## config.mk

```make
export PLATFORM = ihp-sg13g2
export DESIGN_NAME = ppg_led_scheduler
export DESIGN_NICKNAME = d
export VERILOG_FILES = /design/src/rtl/ppg_led_scheduler.sv
export SDC_FILE = /design/constraint.sdc
export NUM_CORES = 1
export LEC_CHECK = 0
export BUFFER_PORTS_ARGS = -buffer_cell sg13g2_buf_1
export CAP_MARGIN = 25
export CORE_MARGIN = 30
export CORE_UTILIZATION = 58
export CTS_BUF_LIST = sg13g2_buf_16
export DETAILED_ROUTE_END_ITERATION = 7
export GPL_TIMING_DRIVEN = 0
export PLACE_DENSITY = 0.82
export SETUP_SLACK_MARGIN = 0.4
export SLEW_MARGIN = 10
export SYNTH_ARGS = -nofsm -noshare
export SYNTH_HDL_FRONTEND = slang
export SYNTH_SLANG_ARGS = --single-unit
```

## constraint.sdc

```tcl
create_clock -name clk -period 2.3 [get_ports clk]
set_clock_uncertainty 0.2 [all_clocks]
set_input_delay 0 -clock clk [delete_from_list [all_inputs] [get_ports clk]]
set_output_delay 0 -clock clk [all_outputs]
set_load 0.02 [all_outputs]
```

## src/rtl/ppg_led_scheduler.sv

```systemverilog
// ---------------------------------------------------------------------------
// ppg_led_scheduler
//
// Purpose:
//   Sequences one photoplethysmography frame at a time:
//     AMB (dark) -> IR_SET -> IR_SMP -> GAP (dark) -> RED_SET -> RED_SMP -> AMB
//   While an LED phase is active, this block drives that LED, the DC
//   compensation DAC code and the PGA gain for the phase. It averages
//   2^AVG_LOG2 ADC samples at the end of each LED phase and offers the
//   result on a valid/ready port.
//
// Optional feature (compile-time macro PPG_AMBIENT_SUB_EN):
//   When defined, the last N cycles of AMB are averaged too. Each IR/RED
//   result of the frame becomes (led_avg - amb_avg), saturated at 0.
//   When undefined, AMB is plain dark time and no ambient accumulator exists.
//
// Parameters:
//   SETTLE_CYC  cycles an LED is on before sampling (>=1)
//   DARK_CYC    cycles of each dark phase (>= 2^AVG_LOG2)
//   AVG_LOG2    log2 of samples averaged per phase (0..4)
//
// Ports:
//   clk, rst_n           clock; asynchronous active-low reset
//   start, stop          begin sequencing / end at the next frame boundary
//   dc_ir, dc_red        DC compensation codes, latched on entry to AMB
//   pga_ir, pga_red      PGA gain codes, latched on entry to AMB
//   adc                  ADC result, valid every cycle
//   led_ir, led_red      LED drives (never both high)
//   dc_comp, pga_gain    analog front-end codes for the current phase
//   sample, sample_ch    averaged result and its channel (0=IR, 1=RED)
//   sample_valid/ready   result handshake
//   busy                 high in any state except IDLE
//   overrun              sticky: a result was dropped under backpressure
//
// Result handshake: sample/sample_ch are held stable while sample_valid=1.
// A transfer occurs on a rising clk edge with sample_valid=1 and
// sample_ready=1. A new result that arrives while the output holds an
// untransferred one is loaded if sample_ready=1 in that cycle. Otherwise,
// it is dropped and overrun is set.
// ---------------------------------------------------------------------------
module ppg_led_scheduler #(
  parameter int SETTLE_CYC = 16,
  parameter int DARK_CYC   = 8,
  parameter int AVG_LOG2   = 2
) (
  input  logic       clk,
  input  logic       rst_n,
  input  logic       start,
  input  logic       stop,
  input  logic [6:0] dc_ir,
  input  logic [6:0] dc_red,
  input  logic [3:0] pga_ir,
  input  logic [3:0] pga_red,
  input  logic [7:0] adc,
  output logic       led_ir,
  output logic       led_red,
  output logic [6:0] dc_comp,
  output logic [3:0] pga_gain,
  output logic [7:0] sample,
  output logic       sample_ch,
  output logic       sample_valid,
  input  logic       sample_ready,
  output logic       busy,
  output logic       overrun
);

  localparam int N  = 1 << AVG_LOG2;
  localparam int AW = 8 + AVG_LOG2;
  localparam int CW = 16;

  // Counter reload values: each state counts down to 0 and then leaves.
  localparam logic [CW-1:0] C_DARK   = CW'(DARK_CYC - 1);
  localparam logic [CW-1:0] C_SETTLE = CW'(SETTLE_CYC - 1);
  localparam logic [CW-1:0] C_SMP    = CW'(N - 1);
  localparam logic [CW-1:0] C_WIN    = CW'(N);

  localparam logic [6:0] DC_IDLE  = 7'd64;
  localparam logic [3:0] PGA_IDLE = 4'd0;

  typedef enum logic [2:0] {
    S_IDLE    = 3'd0,
    S_AMB     = 3'd1,
    S_IR_SET  = 3'd2,
    S_IR_SMP  = 3'd3,
    S_GAP     = 3'd4,
    S_RED_SET = 3'd5,
    S_RED_SMP = 3'd6
  } state_t;

  state_t          r_state;
  logic [CW-1:0]   r_cnt;
  logic            r_stop_pend;
  logic [6:0]      r_dc_ir;
  logic [6:0]      r_dc_red;
  logic [3:0]      r_pga_ir;
  logic [3:0]      r_pga_red;
  logic [AW-1:0]   r_acc;
  logic            r_led_ir;
  logic            r_led_red;
  logic [6:0]      r_dc_comp;
  logic [3:0]      r_pga_gain;
  logic [7:0]      r_sample;
  logic            r_sample_ch;
  logic            r_sample_valid;
  logic            r_busy;
  logic            r_overrun;

  state_t          w_nxt_state;
  logic [CW-1:0]   w_nxt_cnt;
  logic            w_last;
  logic            w_stop_eff;
  logic            w_smp;
  logic            w_first_smp;
  logic [AW-1:0]   w_acc_sum;
  logic [7:0]      w_led_avg;
  logic [7:0]      w_result;
  logic            w_new_res;
  logic            w_new_ch;
  logic            w_enter_amb;
  logic            w_start_frame;
  logic [6:0]      w_nxt_dc;
  logic [3:0]      w_nxt_pga;

  assign w_last     = (r_cnt == '0);
  // A stop seen in the final RED_SMP cycle still ends the frame there.
  assign w_stop_eff = r_stop_pend | stop;

  // -------------------------------------------------------------------------
  // Next-state and duration counter
  // -------------------------------------------------------------------------
  always_comb begin
    w_nxt_state = r_state;
    w_nxt_cnt   = w_last ? '0 : (r_cnt - CW'(1));
    case (r_state)
      S_IDLE: begin
        w_nxt_cnt = '0;
        if (start && !stop) begin
          w_nxt_state = S_AMB;
          w_nxt_cnt   = C_DARK;
        end
      end
      S_AMB: if (w_last) begin
        w_nxt_state = S_IR_SET;
        w_nxt_cnt   = C_SETTLE;
      end
      S_IR_SET: if (w_last) begin
        w_nxt_state = S_IR_SMP;
        w_nxt_cnt   = C_SMP;
      end
      S_IR_SMP: if (w_last) begin
        w_nxt_state = S_GAP;
        w_nxt_cnt   = C_DARK;
      end
      S_GAP: if (w_last) begin
        w_nxt_state = S_RED_SET;
        w_nxt_cnt   = C_SETTLE;
      end
      S_RED_SET: if (w_last) begin
        w_nxt_state = S_RED_SMP;
        w_nxt_cnt   = C_SMP;
      end
      S_RED_SMP: if (w_last) begin
        if (w_stop_eff) begin
          w_nxt_state = S_IDLE;
          w_nxt_cnt   = '0;
        end else begin
          w_nxt_state = S_AMB;
          w_nxt_cnt   = C_DARK;
        end
      end
      default: begin
        w_nxt_state = S_IDLE;
        w_nxt_cnt   = '0;
      end
    endcase
  end

  assign w_enter_amb   = (w_nxt_state == S_AMB) && (r_state != S_AMB);
  assign w_start_frame = (r_state == S_IDLE) && (w_nxt_state == S_AMB);

  // -------------------------------------------------------------------------
  // LED-phase averaging: the first SMP cycle restarts the sum, so no
  // separate clear is needed between phases.
  // -------------------------------------------------------------------------
  assign w_smp       = (r_state == S_IR_SMP) || (r_state == S_RED_SMP);
  assign w_first_smp = (r_cnt == C_SMP);
  assign w_acc_sum   = (w_first_smp ? {AW{1'b0}} : r_acc) + AW'(adc);
  assign w_led_avg   = 8'(w_acc_sum >> AVG_LOG2);
  assign w_new_res   = w_smp && w_last;
  assign w_new_ch    = (r_state == S_RED_SMP);

`ifdef PPG_AMBIENT_SUB_EN
  logic [AW-1:0] r_amb_acc;
  logic [7:0]    r_amb_avg;
  logic          w_amb_win;
  logic          w_amb_first;
  logic [AW-1:0] w_amb_sum;

  // The ambient window is the tail of AMB, nearest to the IR turn-on.
  assign w_amb_win   = (r_state == S_AMB) && (r_cnt < C_WIN);
  assign w_amb_first = (r_state == S_AMB) && (r_cnt == C_SMP);
  assign w_amb_sum   = (w_amb_first ? {AW{1'b0}} : r_amb_acc) + AW'(adc);
  assign w_result    = (w_led_avg > r_amb_avg) ? (w_led_avg - r_amb_avg) : 8'd0;

  always_ff @(posedge clk or negedge rst_n) begin
    if (!rst_n) begin
      r_amb_acc <= '0;
      r_amb_avg <= '0;
    end else if (w_amb_win) begin
      r_amb_acc <= w_amb_sum;
      if (w_last) r_amb_avg <= 8'(w_amb_sum >> AVG_LOG2);
    end
  end
`else
  assign w_result = w_led_avg;
`endif

  // -------------------------------------------------------------------------
  // Front-end code for the state being entered. On entry to AMB, the codes
  // are being latched on that same edge, so the inputs are used directly.
  // -------------------------------------------------------------------------
  always_comb begin
    w_nxt_dc  = DC_IDLE;
    w_nxt_pga = PGA_IDLE;
    case (w_nxt_state)
      S_AMB: begin
        w_nxt_dc  = w_enter_amb ? dc_ir  : r_dc_ir;
        w_nxt_pga = w_enter_amb ? pga_ir : r_pga_ir;
      end
      S_IR_SET, S_IR_SMP: begin
        w_nxt_dc  = r_dc_ir;
        w_nxt_pga = r_pga_ir;
      end
      S_RED_SET, S_RED_SMP: begin
        w_nxt_dc  = r_dc_red;
        w_nxt_pga = r_pga_red;
      end
      default: begin
        w_nxt_dc  = DC_IDLE;
        w_nxt_pga = PGA_IDLE;
      end
    endcase
  end

  // -------------------------------------------------------------------------
  // Frame FSM with registered outputs. Outputs are computed from the next
  // state, so they change on the same edge as r_state.
  // -------------------------------------------------------------------------
  always_ff @(posedge clk or negedge rst_n) begin
    if (!rst_n) begin
      r_state        <= S_IDLE;
      r_cnt          <= '0;
      r_stop_pend    <= 1'b0;
      r_dc_ir        <= '0;
      r_dc_red       <= '0;
      r_pga_ir       <= '0;
      r_pga_red      <= '0;
      r_acc          <= '0;
      r_led_ir       <= 1'b0;
      r_led_red      <= 1'b0;
      r_dc_comp      <= DC_IDLE;
      r_pga_gain     <= PGA_IDLE;
      r_sample       <= '0;
      r_sample_ch    <= 1'b0;
      r_sample_valid <= 1'b0;
      r_busy         <= 1'b0;
      r_overrun      <= 1'b0;
    end else begin
      r_state <= w_nxt_state;
      r_cnt   <= w_nxt_cnt;

      if ((r_state == S_RED_SMP) && w_last && w_stop_eff)
        r_stop_pend <= 1'b0;
      else if ((r_state != S_IDLE) && stop)
        r_stop_pend <= 1'b1;

      if (w_enter_amb) begin
        r_dc_ir   <= dc_ir;
        r_dc_red  <= dc_red;
        r_pga_ir  <= pga_ir;
        r_pga_red <= pga_red;
      end

      if (w_smp) r_acc <= w_acc_sum;

      r_led_ir   <= (w_nxt_state == S_IR_SET)  || (w_nxt_state == S_IR_SMP);
      r_led_red  <= (w_nxt_state == S_RED_SET) || (w_nxt_state == S_RED_SMP);
      r_dc_comp  <= w_nxt_dc;
      r_pga_gain <= w_nxt_pga;
      r_busy     <= (w_nxt_state != S_IDLE);

      // Result port
      if (w_new_res) begin
        if (!r_sample_valid || sample_ready) begin
          r_sample       <= w_result;
          r_sample_ch    <= w_new_ch;
          r_sample_valid <= 1'b1;
        end else begin
          r_overrun <= 1'b1;
        end
      end else if (r_sample_valid && sample_ready) begin
        r_sample_valid <= 1'b0;
      end

      if (w_start_frame) r_overrun <= 1'b0;
    end
  end

  assign led_ir       = r_led_ir;
  assign led_red      = r_led_red;
  assign dc_comp      = r_dc_comp;
  assign pga_gain     = r_pga_gain;
  assign sample       = r_sample;
  assign sample_ch    = r_sample_ch;
  assign sample_valid = r_sample_valid;
  assign busy         = r_busy;
  assign overrun      = r_overrun;

endmodule

```

Yosys cells after proc, flatten, opt, wreduce, memory -nomap -nowiden
Cells that the tools add are included.
{"block": "totals", "register_bits": 77, "out_inout_bits": 25}
{"block": "op_classes", "eq_ne": 15, "add_sub_neg": 2, "n_reduce_logical": 28, "mux": 29, "n_bitwise": 1}
{"operator": "$pmux W16 S5", "count": 1}
{"operator": "$mux W16", "count": 4}
{"operator": "$mux W3", "count": 9}
{"operator": "$pmux W3 S7", "count": 1}
{"operator": "$pmux W7 S3", "count": 1}
{"operator": "$eq A16 B2 Y1 const B", "count": 1}
{"operator": "$logic_not A16 Y1", "count": 1}
{"operator": "$sub A16 B1 Y16 const B", "count": 1}
{"operator": "$eq A3 B3 Y1 const B", "count": 5}
{"operator": "$eq A3 B2 Y1 const B", "count": 4}
{"operator": "$pmux W4 S3", "count": 1}
{"operator": "$add A10 B8 Y10", "count": 1}
{"operator": "$mux W10", "count": 1}
{"operator": "$mux W1", "count": 9}
{"operator": "$logic_and A1 B1 Y1", "count": 8}
{"operator": "$reduce_or A2 Y1", "count": 4}
{"operator": "$mux W7", "count": 1}
{"operator": "$eq A3 B1 Y1 const B", "count": 2}
{"operator": "$reduce_and A2 Y1", "count": 3}
{"operator": "$reduce_bool A2 Y1", "count": 3}
{"operator": "$reduce_bool A3 Y1", "count": 2}
{"operator": "$logic_or A1 B1 Y1", "count": 4}
{"operator": "$mux W4", "count": 1}
{"operator": "$logic_not A3 Y1", "count": 1}
{"operator": "other kinds (5)", "count": 6}

Logic depth before layout (Yosys ltp)
Gate-level depths: netlist of the first run.
{"block": "depth", "word_depth": 8, "depth_mapped": 14, "depth_no_buf": 9}

Least setup slack after synthesis of the first run
No wires, ideal clock.
{"block": "synth_timing", "kind": "flip-flop to flip-flop", "startpoint": "register r_acc[2]", "endpoint": "register r_acc[7]", "t_arrival_ps": 1564, "path_stages_with_launch": 13, "slack_ps": 409, "setup_ps": 127, "path_cell_list": "dfrbpq_1 buf_2 a21oi_1 a221oi_1 buf_2 nor3_1 nor4_2 a21oi_1 o21ai_1 buf_4 mux2_1 o21ai_1 nand3_1"}
{"block": "synth_between", "elab_chain_cells": 2}
{"element": "from (decl)", "line": "97", "text": "logic [AW-1:0] r_acc;"}
{"element": "from (signal assigned)", "line": "284", "text": "if (w_smp) r_acc <= w_acc_sum;"}
{"element": "$mux W10", "line": "187", "text": "assign w_acc_sum = (w_first_smp ? {AW{1'b0}} : r_acc) + AW'(adc);"}
{"element": "$add A10 B8 Y10", "line": "187"}
Every way passes these cells.
A chain may end at the register's enable or synchronous reset.

Worst setup path in the final report of the first run
{"block": "layout_timing", "startpoint": "register r_cnt[4]", "endpoint": "register r_acc[8]"}
{"block": "layout_between", "elab_chain_cells": 3}
{"element": "from (decl)", "line": "91", "text": "logic [CW-1:0] r_cnt;"}
{"element": "from (signal assigned)", "line": "270", "text": "r_cnt <= w_nxt_cnt;"}
{"element": "$eq A16 B2 Y1", "line": "186", "text": "assign w_first_smp = (r_cnt == C_SMP);"}
{"element": "$mux W10", "line": "187"}
{"element": "$add A10 B8 Y10", "line": "187"}
Every way passes these cells.

==> results of run 1 <==
-- final timing paths --
kind	startpoint	end	cells after the start
min reg2reg	sample[6]$_DFFE_PN0P_	sample[6]$_DFFE_PN0P_	2
min in group asynchronous	rst_n	r_cnt[6]$_DFF_PN0_	3
max	r_cnt[4]$_DFF_PN0_	r_acc[8]$_DFFE_PN0P_	12
max reg2reg	r_cnt[4]$_DFF_PN0_	r_acc[8]$_DFFE_PN0P_	12
min	adc[1]	r_acc[1]$_DFFE_PN0P_	3
max in group asynchronous	rst_n	dc_comp[5]$_DFF_PN0_	5
-- routing by layer --
| layer | vias up | part of all wire, % |
|---|---|---|
| Metal1 | 2113 | - |
| Metal5 | - | 0.047 |
| Metal3 | 525 | 34 |
| Metal4 | 8 | 18 |
| Metal2 | 2249 | 48 |
-- sequential cells by signal, indices dropped and copies added, names as in the netlist, 3 cells and up --
signal,cells
r_acc,10
sample,8
r_pga_red,4
pga_gain,4
r_pga_ir,4
r_dc_red,7
r_dc_ir,7
r_state,3
r_cnt,16
dc_comp,7
-- final cells by class --
type	count	area (um2)
sequential	77	3780
clock buffer	17	771
fill	427	2390
clock inverter	3	16.3
timing repair buffer	182	1870
inverter	31	169
buffer	40	408
multi-input combinational	333	3490
-- logic make-up (layout without fill, tap and decap cells) --
kind of cell    after synthesis  after routing  share of synthesized area, %
compound gates              129            129                          16.6
xor+xnor                     19             19                          3.64
buf+inv                      71            273                          6.42
flops                        77             77                          49.8
simple gates                169            169                          19.7
mux                          16             16                          3.84
-- layout by cell type (no fill, tap or decap), types with 6 or more instances in the layout --
master / n
nor2_2: 6
buf_4: 7
and2_1: 12
a21o_1: 7
buf_1: 144
xnor2_1: 16
nand3_1: 16
a21oi_1: 27
dfrbpq_1: 70
nand2b_1: 14
nor2b_2: 6
a22oi_1: 18
dlygate4sd3_1: 34
inv_1: 34
nor3_1: 15
mux2_1: 16
buf_8: 14
a21oi_2: 10
or2_1: 6
buf_2: 22
nor2_1: 33
dfrbpq_2: 7
nand2_2: 8
o21ai_1: 62
nand2_1: 24
buf_16: 18
-- power groups by stage --
stage / sequential, mW / combinational, mW / clock (mW)
floorplan: 2.74 / 1.23 / 0
detailed placement: 2.72 / 1.79 / 0
CTS: 2.73 / 2.07 / 1.51
finish: 2.76 / 2.62 / 1.55
global route: 2.79 / 2.78 / 1.60
global placement: 2.70 / 1.63 / 0
-- worst reg2reg max path, stage by stage (launching register included) --
cell,delay (ps)
dfrbpq_1,200
or3_1,170
buf_1,90
buf_1,90
or4_1,210
buf_2,120
and3_1,110
nor4_1,190
o21ai_1,100
buf_4,120
a221oi_1,190
a21o_1,150
o21ai_1,70
-- cells in the mapped netlist, drive strengths merged --
master / n
dfrbpq: 77
o21ai: 62
buf: 40
nor2: 39
a21oi: 37
nand2: 32
inv: 31
a22oi: 18
nor3: 18
mux2: 16
nand3: 16
xnor2: 16
nand2b: 14
and2: 13
nor2b: 11
a21o: 7
nor4: 6
or2: 6
a221oi: 5
and3: 3
nand4: 3
xor2: 3
and4: 2
nand3b: 2
or3: 2
or4: 2
-- timing repair --
item,CTS,global route
gates resized for setup,46,60
setup endpoints to repair,53,48
pin swaps,12,22
endpoints found under the hold margin,52,2
hold buffers,33,1
setup buffers,32,22
==> impl_metrics.json, run 1 <==
{
  "cts_sinks": 77,
  "slowest_delay_ps": 210,
  "yosys-top-cells-area": "dfrbpq_1 50%, o21ai_1 7.4%, a21oi_1 4.4%",
  "vias": 4895,
  "slew_headroom_pct": 88.5,
  "power_mw": 6.93,
  "cp_top_family": "simple AND/OR/NAND/NOR gates",
  "grt_overflow": 0,
  "swShare_pct": 31.3,
  "grtUsageTotal_pct": 8.98,
  "p_per_area_nw_per_um2": 659,
  "final_nets": 717,
  "placed_area_um2": 8250,
  "utilization_pct": 81.5,
  "ios": 60,
  "rows": 30,
  "max_freq_mhz": 471,
  "intPower_mw": 4.75,
  "maxCapViolations": 0,
  "die_h_um": 174,
  "cts_root_buf": "buf_16",
  "hold_class": "in -> reg",
  "firstDrtPassIters": 5,
  "ys_types": 29,
  "synth_warnings": 1,
  "syn_inst": 481,
  "slew_violations": 0,
  "violations": "negative hold slack, max-fanout violations",
  "drt-total-wl_um": 23500,
  "antenna_left": 0,
  "final_cells": 683,
  "startpoint_type": "register",
  "critPathArrivalTime_ps": 2010,
  "setup_viol": 0,
  "critPathCaptureType": "register",
  "cts_htree_levels": 4,
  "core_um2": 12900,
  "setup_tns_ps": 0,
  "grt_setup_unrepaired": "yes",
  "p_seq_share_pct": 39.9,
  "cts_buffer_depth": 2,
  "dp_hpwl_um": 12700,
  "p_sw_mw": 2.17,
  "grt_pass1_wl_um": 31000,
  "port_buffers": 55,
  "path_max_fanout": 7,
  "antenna_cells": 0,
  "power_frac_comb_pct": 37.8,
  "max-vdd-ir-drop_v": 0.00906,
  "drc": 0,
  "grt_busiest_layer": "Metal2",
  "area_growth_pct": 38.9,
  "use_metal4_pct": 0.871,
  "place.gp.congestion": 0.514,
  "p_leak_nw": 257,
  "grt_antenna_before_repair": 0,
  "start_util_pct": 58.7,
  "drt_iter0_markers": 488,
  "grt_max_degree": 17,
  "fin_ws_ps": 177,
  "dr_wl_metal4_um": 4310,
  "post_drt_wl_per_cell_um": 34.4,
  "preCtsSetupSlack_ps": -142,
  "wl_metal3_um": 7990,
  "metal3_usage_pct": 11.4,
  "final_area_um2": 10500,
  "metal2_length_um": 11200,
  "die_w_um": 174,
  "numCtsBuffers": 17,
  "syn_area_um2": 7570,
  "grt_pass1_vias": 4282,
  "critPathSlowestCell": "or4_1",
  "yosys.area.top_type": "dfrbpq_1",
  "fin_crit_ps": 2120,
  "drv_fanout": 1,
  "hold_slack_ps": -79.1,
  "worstMarginPinSlew_ps": 288,
  "avgSynthCellArea_um2": 15.7,
  "path_class": "reg -> reg",
  "cts_tree": "done",
  "grt_use_metal2_pct": 25.4,
  "die-area_um2": 30400,
  "seq_area_frac_synth_pct": 49.8,
  "finalCritPeriodShare_pct": 92.3,
  "clk_pin_slew_worst_paths_ps": 20,
  "status": "finished, violations left",
  "synth_seq_cells": 77,
  "taps": 0,
  "insertion_delay_ps": 220,
  "crit_required_ps": 2190,
  "synth_nets": 516,
  "synth_top_area_share_pct": 49.8,
  "finalHoldViolations": 1,
  "final_layout_size_suffix_gt1_share_pct": 15.7,
  "placed_cells": 575,
  "path_cells": "or3_1 > buf_1 > buf_1 > or4_1 > buf_2 > and3_1 > nor4_1 > o21ai_1 > buf_4 > a221oi_1 > a21o_1 > o21ai_1",
  "rrSetupSlack_ps": 180,
  "clkPwrFrac_pct": 22.3,
  "vias_per_cell": 7.17,
  "timing.critical_path.buf_inv": 4
}
No activity file was read; power rests on OpenSTA's default activity.
==> run 2: changes to the inputs <==
Settings changed: CORE_ASPECT_RATIO set to 0.7.
==> impl_metrics.json, run 2 (synthesized netlist as in run 1, its figures left out) <==
{
  "drt-total-wl_um": 30300,
  "place.gp.congestion": 0.492,
  "p_leak_nw": 244,
  "largest_reg_flops": 16,
  "die-area_um2": 30600,
  "cts_root_buf": "buf_16",
  "firstDrtPassIters": 5,
  "finalHoldViolations": 0,
  "slew_violations": 0,
  "grtUsageTotal_pct": 9.95,
  "cts_htree_levels": 4,
  "numCtsBuffers": 17,
  "grt_setup_unrepaired": "yes",
  "antenna_cells": 0,
  "antenna_left": 0,
  "max_freq_mhz": 426,
  "critPathArrivalTime_ps": 2240,
  "clk_pin_slew_worst_paths_ps": 30,
  "cts_tree": "done",
  "ios": 60,
  "critPathCaptureType": "register",
  "final_common_cell": "buf_1",
  "die_h_um": 156,
  "vias": 5633,
  "dp_hpwl_um": 12700,
  "grt_overflow": 0,
  "cts_sinks": 77,
  "core_um2": 12800,
  "final_cell_mix": "163 x buf_1, 69 x dfrbpq_1, 62 x o21ai_1, 37 x dlygate4sd3_1, 33 x inv_1",
  "area_growth_pct": 48.3,
  "grt_pass1_wl_um": 34300,
  "final_nets": 754,
  "path_max_fanout": 7,
  "p_per_area_nw_per_um2": 679,
  "startpoint_type": "register",
  "hold_slack_ps": 43.6,
  "grt_max_degree": 17,
  "final_layout_size_suffix_gt1_share_pct": 19.2,
  "rrSetupSlack_ps": -50,
  "max-vdd-ir-drop_v": 0.00919,
  "grt_pass1_vias": 4630,
  "insertion_delay_ps": 210,
  "cts_buffer_depth": 2,
  "drt_iter0_markers": 1076,
  "drc": 0,
  "die_w_um": 197,
  "fin_crit_ps": 2350,
  "port_buffers": 55,
  "maxCapViolations": 0,
  "top_register": "r_cnt",
  "preCtsSetupSlack_ps": -174,
  "grt_antenna_before_repair": 0,
  "crit_required_ps": 2190,
  "slew_headroom_pct": 86.9,
  "fillerInstances": 285,
  "worstMarginPinSlew_ps": 328,
  "status": "finished, violations left",
  "setup_tns_ps": -142,
  "taps": 0,
  "rows": 25,
  "vias_per_cell": 7.82,
  "fin_ws_ps": -49.1,
  "violations": "max-fanout violations, negative setup slack",
  "drv_fanout": 1,
  "setup_viol": 5,
  "post_drt_wl_per_cell_um": 42.0,
  "finalCritPeriodShare_pct": 102,
  "path_class": "reg -> reg",
  "start_util_pct": 59.0,
  "hold_class": "in -> async"
}
-- run 2: changes by cell type in the layout (fill, tap and decap cells not counted), sizes merged --
cell         change
buf             +33
dlygate4sd3      +3
dlygate4sd2      +1
-- run 2: power breakdown --
group / total, mW / switching (mW) / internal, mW
Combinational: 3.26 / 1.86 / 1.40
Clock: 1.57 / 0.497 / 1.07
Sequential: 2.80 / 0.258 / 2.54
Total: 7.62 / 2.61 / 5.01
-- run 2: per-layer routing --
layer / wire (um) / vias up / GRT usage [%]
Metal1: - / 2179 / -
Metal5: 840 / - / 0
Metal2: 12200 / 2526 / 25.5
Metal3: 10800 / 788 / 13.2
Metal4: 6470 / 140 / 2.99
-- run 2: critical path, stage by stage, from the launching register on --
cell and delay (ps):
dfrbpq_2 220, nor4_2 220, nand3b_1 150, buf_2 120, nor2_2 120, buf_2 130, buf_8 90, nor2_2 40
o21ai_1 190, o21ai_1 160, nor2_2 110, buf_1 100, buf_1 80, buf_1 80, buf_1 80, buf_2 80
nand2b_1 50
-- run 2: worst paths after layout --
kind	start	to	depth (start not counted)
min	rst_n	r_cnt[7]$_DFF_PN0_	2
max in group asynchronous	rst_n	dc_comp[0]$_DFF_PN0_	4
max	r_cnt[0]$_DFF_PN0_	busy$_DFF_PN0_	16
min in group clk	adc[1]	r_acc[1]$_DFFE_PN0P_	6
min reg2reg	sample[3]$_DFFE_PN0P_	sample[3]$_DFFE_PN0P_	2
max reg2reg	r_cnt[0]$_DFF_PN0_	busy$_DFF_PN0_	16
-- run 2: through the flow --
step	instances	cell area [um2]	power (mW)	util, %
6_report	720	11200	7.62	87.4
5_1_grt	720	11200	7.76	87.4
4_1_cts	677	10200	6.42	79.2
3_5_place_dp	575	8250	4.51	64.3
3_3_place_gp	536	7970	4.34	62.1
2_1_floorplan	481	7570	3.97	-
-- run 2: area by class of cell --
| cell class | count | area [um2] | area share [%] |
|---|---|---|---|
| timing repair buffer | 219 | 2370 | 21.1 |
| buffer | 40 | 526 | 4.69 |
| clock buffer | 17 | 771 | 6.87 |
| clock inverter | 3 | 16.3 | 0.145 |
| inverter | 31 | 171 | 1.52 |
| sequential | 77 | 3790 | 33.7 |
| multi-input combinational | 333 | 3580 | 31.9 |
-- run 2: timing repair --
action / in CTS / in global routing
setup buffers: 48 / 39
hold endpoints to repair: 50 / 2
pin swaps: 18 / 44
setup endpoints to repair: 55 / 60
hold buffers: 34 / 4
resized for setup: 45 / 107
==> run 3: changes to the inputs <==
Clock period 2.3 ns to 2.7 ns, I/O delays scaled along.
==> impl_metrics.json, run 3 (synthesized netlist as in run 1, its figures left out) <==
{
  "top_register": "r_cnt",
  "core_um2": 12800,
  "finalCritPeriodShare_pct": 84.8,
  "drt-total-wl_um": 18100,
  "maxCapViolations": 0,
  "violations": "max-fanout violations",
  "taps": 0,
  "critPathCaptureType": "register",
  "cts_buffer_depth": 2,
  "clk_pin_slew_worst_paths_ps": 20,
  "p_leak_nw": 286,
  "crit_required_ps": 2580,
  "finalHoldViolations": 0,
  "hold_class": "in -> async",
  "grt_setup_unrepaired": "yes",
  "drt_iter0_markers": 339,
  "cts_htree_levels": 4,
  "die_w_um": 197,
  "insertion_delay_ps": 210,
  "slew_headroom_pct": 89.1,
  "numCtsBuffers": 17,
  "post_drt_wl_per_cell_um": 28.6,
  "drv_fanout": 1,
  "path_class": "in -> reg",
  "cts_sinks": 77,
  "p_per_area_nw_per_um2": 547,
  "firstDrtPassIters": 5,
  "cts_tree": "done",
  "final_layout_size_suffix_gt1_share_pct": 6.49,
  "setup_tns_ps": 0,
  "grt_antenna_before_repair": 0,
  "start_util_pct": 59.0,
  "place.gp.congestion": 0.492,
  "worstMarginPinSlew_ps": 274,
  "final_nets": 666,
  "vias": 4197,
  "vias_per_cell": 6.64,
  "critPathArrivalTime_ps": 2170,
  "max_freq_mhz": 437,
  "antenna_left": 0,
  "fin_crit_ps": 2290,
  "grt_overflow": 0,
  "dp_hpwl_um": 12700,
  "antenna_cells": 0,
  "grtUsageTotal_pct": 7.84,
  "setup_viol": 0,
  "slew_violations": 0,
  "die_h_um": 156,
  "grt_pass1_vias": 3990,
  "max-vdd-ir-drop_v": 0.00607,
  "ios": 60,
  "path_max_fanout": 8,
  "rows": 25,
  "final_common_cell": "buf_1",
  "largest_reg_flops": 16,
  "port_buffers": 55,
  "final_cell_mix": "121 x buf_1, 77 x dfrbpq_1, 62 x o21ai_1, 37 x nor2_1, 35 x a21oi_1",
  "drc": 0,
  "placed_area_um2": 8250,
  "startpoint_type": "primary input",
  "status": "finished, violations left",
  "grt_pass1_wl_um": 27400,
  "cts_root_buf": "buf_16",
  "final_area_um2": 9650,
  "die-area_um2": 30600,
  "grt_max_degree": 17,
  "area_growth_pct": 27.5
}
==> run 3: changes by cell type in the layout (fill, tap and decap cells not counted), sizes merged <==
cell         before  now
dlygate4sd3      37   33
dlygate4sd2       1    0
buf             238  155
==> run 3: critical path, cell delays in order <==
cell and delay [ps]:
dlygate4sd3_1 350, buf_4 100, buf_1 160, a21oi_2 100, a221oi_1 160, buf_2 130, buf_2 90, buf_2 130
o21ai_1 80, buf_2 90, nor3_1 100, nor4_1 80, o21ai_1 60, buf_4 140, mux2_1 160, o21ai_1 110
nand3_1 110
==> run 3: per-stage QoR <==
step | worst slack, ps | hold WS, ps | std cells | utilization (%) | power [mW]
2_1_floorplan | 809 | -103 | 481 | - | 3.38
3_3_place_gp | 417 | -11.7 | 536 | 62.1 | 3.70
3_5_place_dp | 226 | -10.7 | 575 | 64.3 | 3.84
4_1_cts | 412 | 2.24 | 629 | 74.7 | 5.19
5_1_grt | 366 | 42.0 | 632 | 75.2 | 5.50
6_report | 411 | 22.6 | 632 | 75.2 | 5.28
==> run 3: worst paths after layout <==
path                                       startpoint                    end  slack (ps)  cells after the start
worst max-delay path                           adc[2]   r_acc[7]$_DFFE_PN0P_         410                     17
worst min-delay path                            rst_n     r_cnt[7]$_DFF_PN0_          20                      2
worst max register to register   r_acc[0]$_DFFE_PN0P_   r_acc[7]$_DFFE_PN0P_         530                     14
worst min register to register  sample[2]$_DFFE_PN0P_  sample[2]$_DFFE_PN0P_          80                      2
max in group asynchronous                       rst_n   dc_comp[0]$_DFF_PN0_        1690                      4
min in group clk                sample[2]$_DFFE_PN0P_  sample[2]$_DFFE_PN0P_          80                      2
==> run 3: cell type report <==
| cell class | instances | area, um2 |
|---|---|---|
| multi-input combinational | 333 | 3330 |
| clock inverter | 3 | 16.3 |
| inverter | 31 | 169 |
| fill | 498 | 3190 |
| buffer | 40 | 327 |
| sequential | 77 | 3770 |
| clock buffer | 17 | 771 |
| timing repair buffer | 131 | 1260 |
==> run 3: layer usage <==
layer | up-vias | GRT usage, % | wire [um]
Metal1 | 2014 | - | -
Metal2 | 1930 | 20.8 | 9340
Metal3 | 250 | 11.2 | 7260
Metal4 | 3 | 0.555 | 1430
Metal5 | - | 0 | 23
==> run 3: report_power, final <==
group	switching, mW	internal, mW
Sequential	0.163	2.15
Combinational	0.995	0.675
Clock	0.384	0.910
Total	1.54	3.74
==> run 3: what timing repair did <==
item	in CTS	in global routing
hold buffers	33	0
endpoints found under the hold margin	51	0
pin swaps	1	2
gates resized for setup	3	11
setup buffers	1	3
setup endpoints to repair	9	17
